## src/rtl/byte_lane_sequencer_if.sv

```systemverilog
// Bundles the core request/response channel and the byte-wide memory channel
// of byte_lane_sequencer. The slave modport is the sequencer's view, the
// master modport is the view of whatever drives the core and memory sides.
interface byte_lane_sequencer_if #(
    parameter int OFFSET_SIZE = 2,
    parameter int VECTOR_SIZE = 4,
    parameter int ADDR_WIDTH  = 30
);
    // Core side
    logic                              req_valid;
    logic                              req_ready;
    logic                              req_we;
    logic [ADDR_WIDTH-1:0]             req_addr;
    logic [VECTOR_SIZE-1:0]            req_vector;
    logic [8*VECTOR_SIZE-1:0]          req_wdata;
    logic                              resp_valid;
    logic                              resp_err;
    logic [8*VECTOR_SIZE-1:0]          resp_rdata;

    // Byte-wide memory side
    logic                              mem_req;
    logic                              mem_we;
    logic [ADDR_WIDTH+OFFSET_SIZE-1:0] mem_addr;
    logic [7:0]                        mem_wdata;
    logic                              mem_ack;
    logic [7:0]                        mem_rdata;

    modport slave (
        input  req_valid, req_we, req_addr, req_vector, req_wdata,
        input  mem_ack, mem_rdata,
        output req_ready, resp_valid, resp_err, resp_rdata,
        output mem_req, mem_we, mem_addr, mem_wdata
    );

    modport master (
        output req_valid, req_we, req_addr, req_vector, req_wdata,
        output mem_ack, mem_rdata,
        input  req_ready, resp_valid, resp_err, resp_rdata,
        input  mem_req, mem_we, mem_addr, mem_wdata
    );
endinterface

```

## src/rtl/byte_lane_sequencer.sv

```systemverilog
// Breaks one word load/store, qualified by a contiguous byte-enable vector,
// into single-byte transactions on a byte-wide memory port, then returns the
// assembled (lane-aligned) load word or a store completion. Non-contiguous or
// empty vectors complete immediately with an error and touch no memory.
module byte_lane_sequencer #(
    parameter int OFFSET_SIZE = 2,
    parameter int VECTOR_SIZE = 4,
    parameter int ADDR_WIDTH  = 30
) (
    input logic                 clk,
    input logic                 rst,
    byte_lane_sequencer_if.slave bus
);

    typedef enum logic [1:0] {
        S_IDLE,
        S_ACCESS,
        S_RESP
    } state_t;

    state_t                   r_state;
    state_t                   w_next_state;

    logic [ADDR_WIDTH-1:0]    r_addr;
    logic                     r_we;
    logic [8*VECTOR_SIZE-1:0] r_wdata;
    logic [8*VECTOR_SIZE-1:0] r_rdata;
    logic [OFFSET_SIZE-1:0]   r_cur;
    logic [OFFSET_SIZE-1:0]   r_end;
    logic                     r_err;

    logic                     w_legal;
    logic [OFFSET_SIZE-1:0]   w_begin;
    logic [OFFSET_SIZE-1:0]   w_end;
    logic                     w_last;

    // Decode the byte-enable vector into first/last lane; only contiguous runs are legal
    always_comb begin
        w_legal = 1'b1;
        w_begin = '0;
        w_end   = '0;
        case (bus.req_vector)
            4'b0001: begin w_begin = 2'd0; w_end = 2'd0; end
            4'b0011: begin w_begin = 2'd0; w_end = 2'd1; end
            4'b0111: begin w_begin = 2'd0; w_end = 2'd2; end
            4'b1111: begin w_begin = 2'd0; w_end = 2'd3; end
            4'b1000: begin w_begin = 2'd3; w_end = 2'd3; end
            4'b1100: begin w_begin = 2'd2; w_end = 2'd3; end
            4'b1110: begin w_begin = 2'd1; w_end = 2'd3; end
            4'b0110: begin w_begin = 2'd1; w_end = 2'd2; end
            4'b0100: begin w_begin = 2'd2; w_end = 2'd2; end
            4'b0010: begin w_begin = 2'd1; w_end = 2'd1; end
            default: w_legal = 1'b0;
        endcase
    end

    assign w_last = (r_cur == r_end);

    // State register
    always_ff @(posedge clk) begin
        if (rst) begin
            r_state <= S_IDLE;
        end else begin
            r_state <= w_next_state;
        end
    end

    // Next-state logic: accept in IDLE, walk lanes in ACCESS, one-cycle RESP
    always_comb begin
        w_next_state = r_state;
        case (r_state)
            S_IDLE: begin
                if (bus.req_valid) begin
                    w_next_state = w_legal ? S_ACCESS : S_RESP;
                end
            end
            S_ACCESS: begin
                if (bus.mem_ack && w_last) begin
                    w_next_state = S_RESP;
                end
            end
            S_RESP: begin
                w_next_state = S_IDLE;
            end
            default: begin
                w_next_state = S_IDLE;
            end
        endcase
    end

    // Request latch, lane cursor and read-data assembly
    always_ff @(posedge clk) begin
        if (rst) begin
            r_addr  <= '0;
            r_we    <= 1'b0;
            r_wdata <= '0;
            r_rdata <= '0;
            r_cur   <= '0;
            r_end   <= '0;
            r_err   <= 1'b0;
        end else begin
            case (r_state)
                S_IDLE: begin
                    if (bus.req_valid) begin
                        r_addr  <= bus.req_addr;
                        r_we    <= bus.req_we;
                        r_wdata <= bus.req_wdata;
                        r_rdata <= '0;
                        r_cur   <= w_begin;
                        r_end   <= w_end;
                        r_err   <= ~w_legal;
                    end
                end
                S_ACCESS: begin
                    if (bus.mem_ack) begin
                        if (!r_we) begin
                            r_rdata[8*r_cur +: 8] <= bus.mem_rdata;
                        end
                        // The cursor stops on the last lane; end >= begin so it never wraps
                        if (!w_last) begin
                            r_cur <= r_cur + 1'b1;
                        end
                    end
                end
                S_RESP: begin
                    r_err <= 1'b0;
                end
                default: begin
                    r_err <= 1'b0;
                end
            endcase
        end
    end

    // Outputs decoded from state and registers only; nothing flows from mem_ack to mem_req
    always_comb begin
        bus.req_ready  = 1'b0;
        bus.mem_req    = 1'b0;
        bus.mem_we     = 1'b0;
        bus.mem_addr   = '0;
        bus.mem_wdata  = '0;
        bus.resp_valid = 1'b0;
        bus.resp_err   = 1'b0;
        bus.resp_rdata = '0;
        case (r_state)
            S_IDLE: begin
                bus.req_ready = 1'b1;
            end
            S_ACCESS: begin
                bus.mem_req   = 1'b1;
                bus.mem_we    = r_we;
                bus.mem_addr  = {r_addr, r_cur};
                bus.mem_wdata = r_wdata[8*r_cur +: 8];
            end
            S_RESP: begin
                bus.resp_valid = 1'b1;
                bus.resp_err   = r_err;
                bus.resp_rdata = r_we ? '0 : r_rdata;
            end
            default: begin
                bus.req_ready = 1'b0;
            end
        endcase
    end

endmodule

```

## src/flat_wrapper.sv

```systemverilog
// flat-port wrapper written by rule: the top's interface ports become plain ports
module byte_lane_sequencer_flat 
#(
    parameter int OFFSET_SIZE = 2,
    parameter int VECTOR_SIZE = 4,
    parameter int ADDR_WIDTH  = 30
)
  (clk, rst, bus_req_valid, bus_req_we, bus_req_addr, bus_req_vector, bus_req_wdata, bus_mem_ack, bus_mem_rdata, bus_req_ready, bus_resp_valid, bus_resp_err, bus_resp_rdata, bus_mem_req, bus_mem_we, bus_mem_addr, bus_mem_wdata);
  byte_lane_sequencer_if #(.OFFSET_SIZE(OFFSET_SIZE), .VECTOR_SIZE(VECTOR_SIZE), .ADDR_WIDTH(ADDR_WIDTH)) bus_i ();
  input logic clk;
  input logic rst;
  input wire logic [$bits(bus_i.req_valid)-1:0] bus_req_valid;
  input wire logic [$bits(bus_i.req_we)-1:0] bus_req_we;
  input wire logic [$bits(bus_i.req_addr)-1:0] bus_req_addr;
  input wire logic [$bits(bus_i.req_vector)-1:0] bus_req_vector;
  input wire logic [$bits(bus_i.req_wdata)-1:0] bus_req_wdata;
  input wire logic [$bits(bus_i.mem_ack)-1:0] bus_mem_ack;
  input wire logic [$bits(bus_i.mem_rdata)-1:0] bus_mem_rdata;
  output wire logic [$bits(bus_i.req_ready)-1:0] bus_req_ready;
  output wire logic [$bits(bus_i.resp_valid)-1:0] bus_resp_valid;
  output wire logic [$bits(bus_i.resp_err)-1:0] bus_resp_err;
  output wire logic [$bits(bus_i.resp_rdata)-1:0] bus_resp_rdata;
  output wire logic [$bits(bus_i.mem_req)-1:0] bus_mem_req;
  output wire logic [$bits(bus_i.mem_we)-1:0] bus_mem_we;
  output wire logic [$bits(bus_i.mem_addr)-1:0] bus_mem_addr;
  output wire logic [$bits(bus_i.mem_wdata)-1:0] bus_mem_wdata;
  assign bus_i.req_valid = bus_req_valid;
  assign bus_i.req_we = bus_req_we;
  assign bus_i.req_addr = bus_req_addr;
  assign bus_i.req_vector = bus_req_vector;
  assign bus_i.req_wdata = bus_req_wdata;
  assign bus_i.mem_ack = bus_mem_ack;
  assign bus_i.mem_rdata = bus_mem_rdata;
  assign bus_req_ready = bus_i.req_ready;
  assign bus_resp_valid = bus_i.resp_valid;
  assign bus_resp_err = bus_i.resp_err;
  assign bus_resp_rdata = bus_i.resp_rdata;
  assign bus_mem_req = bus_i.mem_req;
  assign bus_mem_we = bus_i.mem_we;
  assign bus_mem_addr = bus_i.mem_addr;
  assign bus_mem_wdata = bus_i.mem_wdata;
  byte_lane_sequencer #(.OFFSET_SIZE(OFFSET_SIZE), .VECTOR_SIZE(VECTOR_SIZE), .ADDR_WIDTH(ADDR_WIDTH)) u_core (.clk(clk), .rst(rst), .bus(bus_i));
endmodule
```

## config.mk

```make
export PLATFORM = ihp-sg13g2
export DESIGN_NAME = byte_lane_sequencer_flat
export DESIGN_NICKNAME = d
export VERILOG_FILES = /design/src/rtl/byte_lane_sequencer_if.sv /design/src/rtl/byte_lane_sequencer.sv /design/src/flat_wrapper.sv
export SDC_FILE = /design/constraint.sdc
export NUM_CORES = 1
export LEC_CHECK = 0
export ABC_AREA = 0
export BUFFER_PORTS_ARGS = -buffer_cell sg13g2_buf_4
export CORE_MARGIN = 20
export CORE_UTILIZATION = 25
export DETAILED_ROUTE_END_ITERATION = 8
export PLACE_DENSITY_LB_ADDON = 0.25
export SYNTH_ARGS = -nofsm -noshare
export SYNTH_HDL_FRONTEND = slang
export SYNTH_SLANG_ARGS = --single-unit
```

## constraint.sdc

```tcl
create_clock -name clk -period 1.6 [get_ports clk]
set_clock_uncertainty 0.2 [all_clocks]
set_input_delay 0.24 -clock clk [delete_from_list [all_inputs] [get_ports clk]]
set_output_delay 0.24 -clock clk [all_outputs]
set_load 0.005 [all_outputs]
```

## ihp-sg13g2_excerpts/config.mk

```make
# Excerpt of ihp-sg13g2/config.mk
# The design's config.mk overrides what is set with ?=.
export DONT_USE_CELLS += \
sg13g2_lgcp_1 \
sg13g2_sighold \
sg13g2_slgcp_1 \
sg13g2_dfrbp_2
export IO_PLACER_V ?= Metal2
export IO_PLACER_H ?= Metal3
export MIN_ROUTING_LAYER    ?= Metal2
export MAX_ROUTING_LAYER    ?= Metal5
```

## ihp-sg13g2_excerpts/tech.lef

```lef
# Excerpt of ihp-sg13g2/lef/sg13g2_tech.lef
LAYER Metal2
  TYPE ROUTING ;
  DIRECTION VERTICAL ;
  PITCH 0.48 ;
  WIDTH 0.20 ;
END Metal2
LAYER Metal3
  TYPE ROUTING ;
  DIRECTION HORIZONTAL ;
  PITCH 0.42 ;
  WIDTH 0.20 ;
END Metal3
LAYER Metal4
  TYPE ROUTING ;
  DIRECTION VERTICAL ;
  PITCH 0.48 ;
  WIDTH 0.20 ;
END Metal4
LAYER Metal5
  TYPE ROUTING ;
  DIRECTION HORIZONTAL ;
  PITCH 0.42 ;
  WIDTH 0.20 ;
END Metal5
# Excerpt of ihp-sg13g2/lef/sg13g2_stdcell.lef
SITE CoreSite
  CLASS CORE ;
  SIZE 0.48 BY 3.78 ;
END CoreSite
```

## ihp-sg13g2_excerpts/setRC.tcl

```tcl
# Excerpt of ihp-sg13g2/setRC.tcl
# kohm/um and pF/um, for estimates until the routed wires are extracted.
set_layer_rc -layer Metal2 -resistance 2.53519E-03 -capacitance 1.69121E-04
set_layer_rc -layer Metal3 -resistance 1.54329E-03 -capacitance 1.82832E-04
set_layer_rc -layer Metal4 -resistance 6.31424E-04 -capacitance 1.66454E-04
set_layer_rc -layer Metal5 -resistance 6.84051E-04 -capacitance 8.57431E-05
set_wire_rc -signal -resistance 2.07259E-03 -capacitance 1.73072E-04
set_wire_rc -clock -resistance 2.48603E-03 -capacitance 1.44812E-04
```

## ihp-sg13g2_excerpts/cells.lib

```liberty
/* An excerpt, not the whole library; the values are those that the flow read. Cells: for some kinds
   of gate, the type with the most instances after synthesis. It also covers part of the worst setup
   path after synthesis. Some of that path's arcs have their delay table, in full. Of an arc's
   conditions, only those that set its delay on the path are kept. Other cells, attributes and
   tables are omitted. */
/* ihp-sg13g2/lib/sg13g2_stdcell_typ_1p20V_25C.lib */
library (sg13g2_stdcell_typ_1p20V_25C) {
  delay_model : table_lookup;
  capacitive_load_unit (1,pf);
  leakage_power_unit : "1pW";
  time_unit : "1ns";
  voltage_unit : "1V";
  nom_temperature : 25;
  nom_voltage : 1.2;
  operating_conditions (sg13g2_stdcell_typ_1p20V_25C) {
    process : 1;
    temperature : 25;
    voltage : 1.2;
  }
  lu_table_template (TIMING_DELAY_7x7ds1) {
    variable_1 : input_net_transition;
    variable_2 : total_output_net_capacitance;
  }
  cell (sg13g2_a21oi_1) {
    area : 9.072;
    cell_leakage_power : 114.477;
    pin (Y) {
      direction : "output";
      function : "!((A1*A2)+B1)";
      max_capacitance : 0.3;
    }
    pin (A1) {
      direction : "input";
      capacitance : 0.00301392;
    }
    pin (A2) {
      direction : "input";
      capacitance : 0.00304949;
    }
    pin (B1) {
      direction : "input";
      capacitance : 0.00287829;
    }
  }
  cell (sg13g2_and2_1) {
    area : 9.072;
    cell_leakage_power : 137.61;
    pin (X) {
      direction : "output";
      function : "(A*B)";
      max_capacitance : 0.3;
    }
    pin (A) {
      direction : "input";
      capacitance : 0.00254256;
    }
    pin (B) {
      direction : "input";
      capacitance : 0.00253612;
    }
  }
  cell (sg13g2_buf_2) {
    area : 9.072;
    pin (X) {
      direction : "output";
      function : "A";
      max_capacitance : 0.6;
      timing () {
        related_pin : "A";
        timing_sense : positive_unate;
        timing_type : combinational;
        cell_rise (TIMING_DELAY_7x7ds1) {
          index_1 ("0.0186, 0.0966, 0.174, 0.3294, 0.6408, 1.263, 2.5074");
          index_2 ("0.001, 0.0468, 0.078, 0.1296, 0.216, 0.36, 0.6");
          values ( \
            "0.0560683, 0.126202, 0.169967, 0.241918, 0.362315, 0.562233, 0.895548", \
            "0.0935084, 0.164723, 0.20844, 0.280341, 0.400506, 0.601202, 0.934418", \
            "0.117733, 0.190429, 0.234213, 0.306203, 0.42641, 0.626761, 0.960431", \
            "0.152792, 0.229717, 0.272788, 0.344359, 0.46425, 0.664215, 0.997503", \
            "0.200937, 0.287749, 0.330368, 0.401223, 0.520785, 0.719891, 1.05289", \
            "0.26609, 0.368462, 0.411913, 0.48229, 0.601108, 0.800279, 1.13212", \
            "0.354724, 0.48041, 0.528316, 0.600564, 0.719995, 0.917843, 1.24889" \
          );
        }
      }
    }
    pin (A) {
      direction : "input";
      capacitance : 0.00261926;
    }
  }
  cell (sg13g2_dfrbpq_1) {
    area : 48.9888;
    cell_leakage_power : 510.516;
    pin (Q) {
      direction : "output";
      function : "IQ";
      max_capacitance : 0.3;
    }
    pin (CLK) {
      direction : "input";
      capacitance : 0.00276968;
    }
    pin (D) {
      direction : "input";
      capacitance : 0.00141962;
    }
    pin (RESET_B) {
      direction : "input";
      capacitance : 0.00508666;
    }
    ff (IQ,IQN) {
      clear : "RESET_B'";
      clocked_on : "CLK";
      next_state : "D";
    }
  }
  cell (sg13g2_mux4_1) {
    area : 38.1024;
    pin (X) {
      direction : "output";
      function : "(A0*(!S0*!S1))+(A1*(S0*!S1))+(A2*(!S0*S1))+(A3*(S0*S1))";
      max_capacitance : 0.3;
      timing () {
        related_pin : "S0";
        timing_sense : negative_unate;
        timing_type : combinational;
        when : "(A2 * !A3 * S1)";
        cell_fall (TIMING_DELAY_7x7ds1) {
          index_1 ("0.0186, 0.0966, 0.174, 0.3294, 0.6408, 1.263, 2.5074");
          index_2 ("0.001, 0.0234, 0.039, 0.0648, 0.108, 0.18, 0.3");
          values ( \
            "0.194835, 0.275779, 0.316005, 0.376246, 0.473544, 0.633285, 0.898353", \
            "0.234428, 0.315231, 0.355565, 0.416041, 0.513167, 0.672991, 0.938279", \
            "0.259685, 0.3404, 0.380296, 0.440952, 0.538142, 0.697789, 0.963171", \
            "0.296848, 0.377372, 0.417106, 0.477745, 0.574825, 0.734406, 0.999884", \
            "0.352369, 0.433161, 0.472763, 0.533236, 0.630368, 0.789764, 1.05485", \
            "0.432988, 0.514317, 0.554269, 0.61458, 0.711835, 0.871289, 1.13639", \
            "0.545097, 0.628162, 0.66899, 0.729649, 0.827378, 0.987331, 1.25271" \
          );
        }
      }
    }
    pin (A0) {
      direction : "input";
      capacitance : 0.0027824;
    }
    pin (A1) {
      direction : "input";
      capacitance : 0.00275974;
    }
    pin (A2) {
      direction : "input";
      capacitance : 0.00278105;
    }
    pin (A3) {
      direction : "input";
      capacitance : 0.00284281;
    }
    pin (S0) {
      direction : "input";
      capacitance : 0.00824878;
    }
    pin (S1) {
      direction : "input";
      capacitance : 0.00501805;
    }
  }
  cell (sg13g2_nand2_1) {
    area : 7.2576;
    cell_leakage_power : 81.2456;
    pin (Y) {
      direction : "output";
      function : "!(A*B)";
      max_capacitance : 0.3;
    }
    pin (A) {
      direction : "input";
      capacitance : 0.00288593;
    }
    pin (B) {
      direction : "input";
      capacitance : 0.00297812;
    }
  }
  cell (sg13g2_o21ai_1) {
    area : 9.072;
    cell_leakage_power : 126.64;
    pin (Y) {
      direction : "output";
      function : "!((A1+A2)*B1)";
      max_capacitance : 0.3;
    }
    pin (A1) {
      direction : "input";
      capacitance : 0.00337155;
    }
    pin (A2) {
      direction : "input";
      capacitance : 0.0033406;
    }
    pin (B1) {
      direction : "input";
      capacitance : 0.00320963;
    }
  }
}
```

Word level (Yosys, flattened, before mapping):

Cells that the tools add are included.

* $add $sub $neg: 2
* eq/ne operators: 18
* shift operators: 3
* mux-type cells: 27
* bitwise operators: 2
* reductions and logical operators: 14

Operators by type and width (number)
* 2-to-1 mux 32 bit: 6
* case mux 32 bit (2 select lines): 1
* negator 5 -> 34 bit: 1
* variable shift 8 x 34 -> 32 bit (first input constant): 1
* variable part select 8 x 34 -> 32 bit: 1
* bitwise mux 32 bit: 1
* variable part select 32 x 6 -> 8 bit: 1
* equality test 4 bit (second input constant): 4
* equality test 4 x 3 -> 1 bit (second input constant): 3
* 2-to-1 mux 2 bit: 6
* case mux 2 bit (3 select lines): 2
* OR reduction 10 bit: 1
* equality test 4 x 2 -> 1 bit (second input constant): 2
* 2-to-1 mux 8 bit: 1
* inequality test 2 bit (second input constant): 4
* case mux 2 bit (2 select lines): 2
* AND reduction 4 bit: 2
* 2-to-1 mux 1 bit: 7
* AND reduction 2 bit: 3
* OR reduction 3 bit: 2
* equality test 4 x 1 -> 1 bit (second input constant): 1
* OR reduction 2 bit: 2
* OR reduction 4 bit: 1
* adder 2 x 1 -> 2 bit (second input constant): 1
* 9 further kinds: 10

* register bits: 102
* bits of input ports: 79
* output and inout port bits: 77
* word-level logic and storage cells: 74

Longest topological paths before layout:

* word-level depth: 6
* gate-level depth with buffers: 8
* gate-level depth less buffers: 5

Least setup slack after synthesis:

No wires, ideal clock.

* path kind: register to output
* from: register u_core.r_cur[0]
* to: output port bus_mem_wdata[0]
* arrival: 801 ps
* required time: 1160 ps
* slack: 359 ps
* cell stages (with the launch flop): 5
* path buffers: 2
* cells stage by stage: dfrbpq_1 > buf_4 > buf_2 > mux4_1 > and2_1

* word-level cells in the longest chain between the ends: 2

RTL lines
* start: declaration: RTL line byte_lane_sequencer.sv:28 `logic [OFFSET_SIZE-1:0] r_cur;`
* start signal: assignment: RTL line byte_lane_sequencer.sv:109 `r_cur <= w_begin;`
* start signal: assignment: RTL line byte_lane_sequencer.sv:121 `r_cur <= r_cur + 1'b1;`
* variable part select 32 x 6 -> 8 bit: RTL line byte_lane_sequencer.sv:153 `bus.mem_wdata = r_wdata[8*r_cur +: 8];`
* 2-to-1 mux 8 bit: RTL line byte_lane_sequencer.sv:145 `case (r_state)`
* end: declaration: RTL line flat_wrapper.sv:26 `output wire logic [$bits(bus_i.mem_wdata)-1:0] bus_mem_wdata;`

No other way between the ends.

Worst setup path in the final report:

* from: register u_core.r_state[0]
* to: output port bus_resp_rdata[24]

* word-level cells in the longest chain between the ends: 2

RTL lines
* start: declaration: RTL line byte_lane_sequencer.sv:21 `state_t r_state;`
* start signal: assignment: RTL line byte_lane_sequencer.sv:64 `r_state <= w_next_state;`
* equality test 2 bit: RTL line byte_lane_sequencer.sv:145
* 2-to-1 mux 32 bit: RTL line byte_lane_sequencer.sv:145
* end: declaration: RTL line flat_wrapper.sv:22 `output wire logic [$bits(bus_i.resp_rdata)-1:0] bus_resp_rdata;`

No other way between the ends.

The excerpt's cells in the synthesized netlist:

Cells by type
* nand2_1: number 149, area of all instances 1081.4 um^2
* dfrbpq_1: number 102, area of all instances 4996.9 um^2
* and2_1: number 89, area of all instances 807.4 um^2
* a21oi_1: number 69, area of all instances 626.0 um^2
* o21ai_1: number 26, area of all instances 235.9 um^2
* buf_2: number 19, area of all instances 172.4 um^2
* mux4_1: number 8, area of all instances 304.8 um^2
* types not in the excerpt (24): number 131, area of all instances 1422.5 um^2
* total: number 593, area of all instances 9647.1 um^2

Slew, load and delay along the worst setup path after synthesis:

No wires, ideal clock.

* path kind: register to output
* launch clock arrival: 0.0000 ns

Arcs
* dfrbpq_1: arc CLK to Q, edge in and out rise to rise, input transition 0.0000 ns, fanout 1, load 0.0039 pF, arc delay 0.1557 ns, arrival at the output 0.1557 ns
* buf_4: arc A to X, edge in and out rise to rise, input transition 0.0281 ns, fanout 9, load 0.0444 pF, arc delay 0.1115 ns, arrival at the output 0.2671 ns
* buf_2: arc A to X, edge in and out rise to rise, input transition 0.0606 ns, fanout 10, load 0.0778 pF, arc delay 0.1904 ns, arrival at the output 0.4576 ns
* mux4_1: arc S0 to X, edge in and out rise to fall, input transition 0.1669 ns, fanout 1, load 0.0025 pF, arc delay 0.2627 ns, arrival at the output 0.7203 ns
* and2_1: arc B to X, edge in and out fall to fall, input transition 0.0386 ns, fanout 1, load 0.0050 pF, arc delay 0.0808 ns, arrival at the output 0.8011 ns

* arrival: 0.8011 ns
* required time: 1.1600 ns
* slack: 0.3589 ns

==> impl_metrics.csv <==
group,metric,value,unit
synthesis,synth-compound-area-share,0.101,
grt,grt_overflow_total,0,
setup_path,ff2ff_path_depth,6,
detailed_routing,drt_iter0_drc,152,
setup_path,critPathMostFrequentCell,"buf_4",
die,die_area,0.0559,sq mm
setup_path,crit_family,"buffers and inverters",
power_and_ir_drop,p_sw,1.22,mW
setup_path,slowest_delay,0.20,ns
clock_network,htreeDepth,4,
synthesis,syn_avg_cell_area,16.3,sq um
die,io_pins,156,
final_layout,drive_gt1_frac,0.221,
clock_network,clk_latency,0.30,ns
setup_path,startpoint,"u_core.r_state[0]",
synthesis,synth_area_leaders,"dfrbpq_1 52%, nand2_1 11%, and2_1 8.4%",
detailed_routing,num_vias,4758,
power_and_ir_drop,p_seq_frac,0.538,
setup_path,worstPathArrival,1.09,ns
setup_path,worst-path-buf-inv,4,
placement,pre_cts_ws,0.163,ns
setup_path,cp-endpoint,"bus_resp_rdata[24]",
run,maxCapViolCount,0,
die,tap_cells,0,
detailed_routing,route.detailed.drc,0,
clock_network,cts_root_buffer,"buf_8",
power_and_ir_drop,power_leakage,1530,nW
final_layout,fin_nets,1049,
setup_path,required,1.16,ns
run_status,run_status,"finished, violations left",
synthesis,synthXorXnorAreaFrac,0.00602,
final_layout,area_delta_synth_final,55.6,%
grt,antenna_found_initial,0,
sta,slew_headroom,0.861,
die,die_width,236,um
sta,drv_fanout,1,
final_layout,final_common_cell,"buf_4",
sta,period_share,0.955,
synthesis,synthFlopType,"dfrbpq_1",
placement,hpwl,19.3,mm
final_layout,nFillCells,2364,
clock_network,clock_sinks,102,
synthesis,synth_sequential_area_ratio,0.518,
final_layout,seqCellArea,0.00500,sq mm
grt,grt_pass1_wl,36.8,mm
synthesis,ys_warn_count,1,
run_status,failed_checks,"fanout limit",
detailed_routing,first_pass_iters,4,
clock_network,cts_buffers,17,
setup_path,reg2reg_slack,0.16,ns
setup_path,crit_chain,"buf_2, nor3_2, buf_8, buf_4, and2_1, buf_4",
die,start_util,0.256,
synthesis,synth_cells,593,
grt,grt_pass1_vias,5379,
detailed_routing,viasPerCell,4.87,
sta,finalWorstSetupSlack,0.0714,ns
setup_path,cp_slowest_cell,"dfrbpq_2",
die,coreArea,0.0378,sq mm
sta,post-route-min-period,1.53,ns
hold_path,min_path_type,"in -> reg",
sta,final_hold_viol_count,0,
sta,grt_setup_unrepaired,"true",
setup_path,worstSetupPathDepth,6,
sta,final_max_slew_viol_count,0,
synthesis,synthMuxAreaShare,0.0617,
die,rows,51,
setup_path,timing.rr.end,"u_core.r_rdata[1]",
clock_network,clk_pin_slew,0.03,ns
power_and_ir_drop,switching_share,0.178,
detailed_routing,routed_wl,24.6,mm
sta,setup_viol,0,
setup_path,worstSetupPathType,"reg -> out",
power_and_ir_drop,p_per_area,455,mW/mm^2
power_and_ir_drop,power,6.84,mW
setup_path,timing.rr.start,"u_core.r_state[1]",
final_layout,final_cell_mix,"160 x buf_4, 149 x nand2_1, 102 x tiehi, 98 x dfrbpq_1, 89 x and2_1",
sta,tightest_slew,0.348,ns
placement,gp_congestion,0.537,
final_layout,n_antenna_cell,0,
grt,grt_max_degree,17,
sta,fmax,654,MHz
setup_path,end_kind,"primary output",
die,fp.dieH,236,um
setup_path,start_kind,"register",
power_and_ir_drop,peakVddDrop,7.27,mV
sta,fin_hold_ws,0.0501,ns
synthesis,yosysTopAreaCellShare,0.518,
detailed_routing,routedWlPerCell,25.1,um
power_and_ir_drop,p_int,5.62,mW
synthesis,ys_seq_elements,102,
clock_network,clk_path_buf_depth,2,
setup_path,crit_path_max_fanout,7,
power_and_ir_drop,clkPwrFrac,0.336,
clock_network,cts_tree,"built",
synthesis,yosysUniqueCellTypes,31,
placement,port_buffers,155,
synthesis,synth_comb_area_leader,"simple AND/OR/NAND/NOR gates",
grt,track_usage,0.0591,
power_and_ir_drop,p_comb_frac,0.126,
synthesis,syn_area,0.00965,sq mm
detailed_routing,ant_nets,0,
synthesis,synth_largest_area_cell,"dfrbpq_1",
synthesis,yosys.area_share.simple,0.250,
final_layout,multi_input_area,0.00406,sq mm
[layout make-up]
cell class                      count  share of cell area
Timing Repair Buffer              304               0.285
Sequential cell                   102               0.333
Multi-Input combinational cell    422               0.270
Clock buffer                       17              0.0499
Inverter                           21             0.00822
Clock inverter                     10             0.00363
Tie cell                          102              0.0493
[cells in the mapped netlist (3+ instances only)]
cell and count:
xnor2_1 3, buf_2 19, mux4_1 8, nor2_1 13, buf_4 10, nor4_2 4
nor2b_1 18, and2_1 89, nand2_1 149, buf_1 16, o21ai_1 26, a21o_1 6
nand2b_1 5, dfrbpq_1 102, inv_1 20, mux2_1 16, a21oi_1 69
[per-layer routing]
metal / track usage / wire [um] / vias up
Metal1: - / - / 2673
Metal2: 0.140 / 13100 / 2051
Metal3: 0.0999 / 11300 / 32
Metal4: 0 / 161 / 2
Metal5: 0 / 14 / -
[sequential cells by signal, summed over array words and instances (netlist names)]
register and cells:
u_core.r_we 1, u_core.r_cur 2, u_core.r_addr 30, u_core.r_state 2
u_core.r_err 1, u_core.r_end 2, u_core.r_wdata 32, u_core.r_rdata 32
[how the worst min path moves through the flow]
stage                                  from                 to  cells past startpoint  slack, ns
after floorplan            u_core.r_addr[6]   u_core.r_addr[6]                      2       0.07
after global placement    u_core.r_addr[10]  u_core.r_addr[10]                      2       0.09
after global routing      bus_req_vector[2]    u_core.r_end[1]                      4       0.04
final                     bus_req_vector[2]    u_core.r_end[1]                      4       0.05
after CTS                 bus_req_vector[2]    u_core.r_end[0]                      4       0.02
after detailed placement  u_core.r_addr[22]  u_core.r_addr[22]                      2       0.09
[power groups by stage]
stage / clock [mW] / combinational [mW] / sequential [mW]
CTS: 2.38 / 0.857 / 3.68
global route: 2.46 / 0.949 / 3.69
global placement: 0 / 0.721 / 3.71
detailed placement: 0 / 0.718 / 3.71
finish: 2.30 / 0.860 / 3.68
floorplan: 0 / 0.420 / 3.68
[stage by stage]
step	setup TNS, ns	area (sq um)	std cells	util
after floorplan	0	10400	694	-
after global placement	0	12800	868	0.339
after detailed placement	0	12800	868	0.339
after CTS	0	14900	974	0.395
after global routing	-0.0679	15000	978	0.398
final	0	15000	978	0.398
[worst min-delay path, stage by stage]
cell	delay, ns
buf_4	0.07
o21ai_1	0.08
or2_1	0.07
a21oi_1	0.05
[logic make-up (layout without fill, tap and decap cells)]
group / after synthesis / count (layout)
xor+xnor: 4 / 4
other cells: 1 / 102
flops: 102 / 102
mux: 24 / 24
simple gates: 290 / 290
buf+inv: 68 / 352
compound gates: 104 / 104
[what timing repair did]
item                                   in CTS  in global routing
pin swaps                                   1                  3
hold buffers                               75                  0
setup buffers                               4                  4
setup endpoints to repair                  69                 45
gates resized for setup                    17                  9
endpoints found under the hold margin      86                  0
Power figures use the tool's default switching activity.
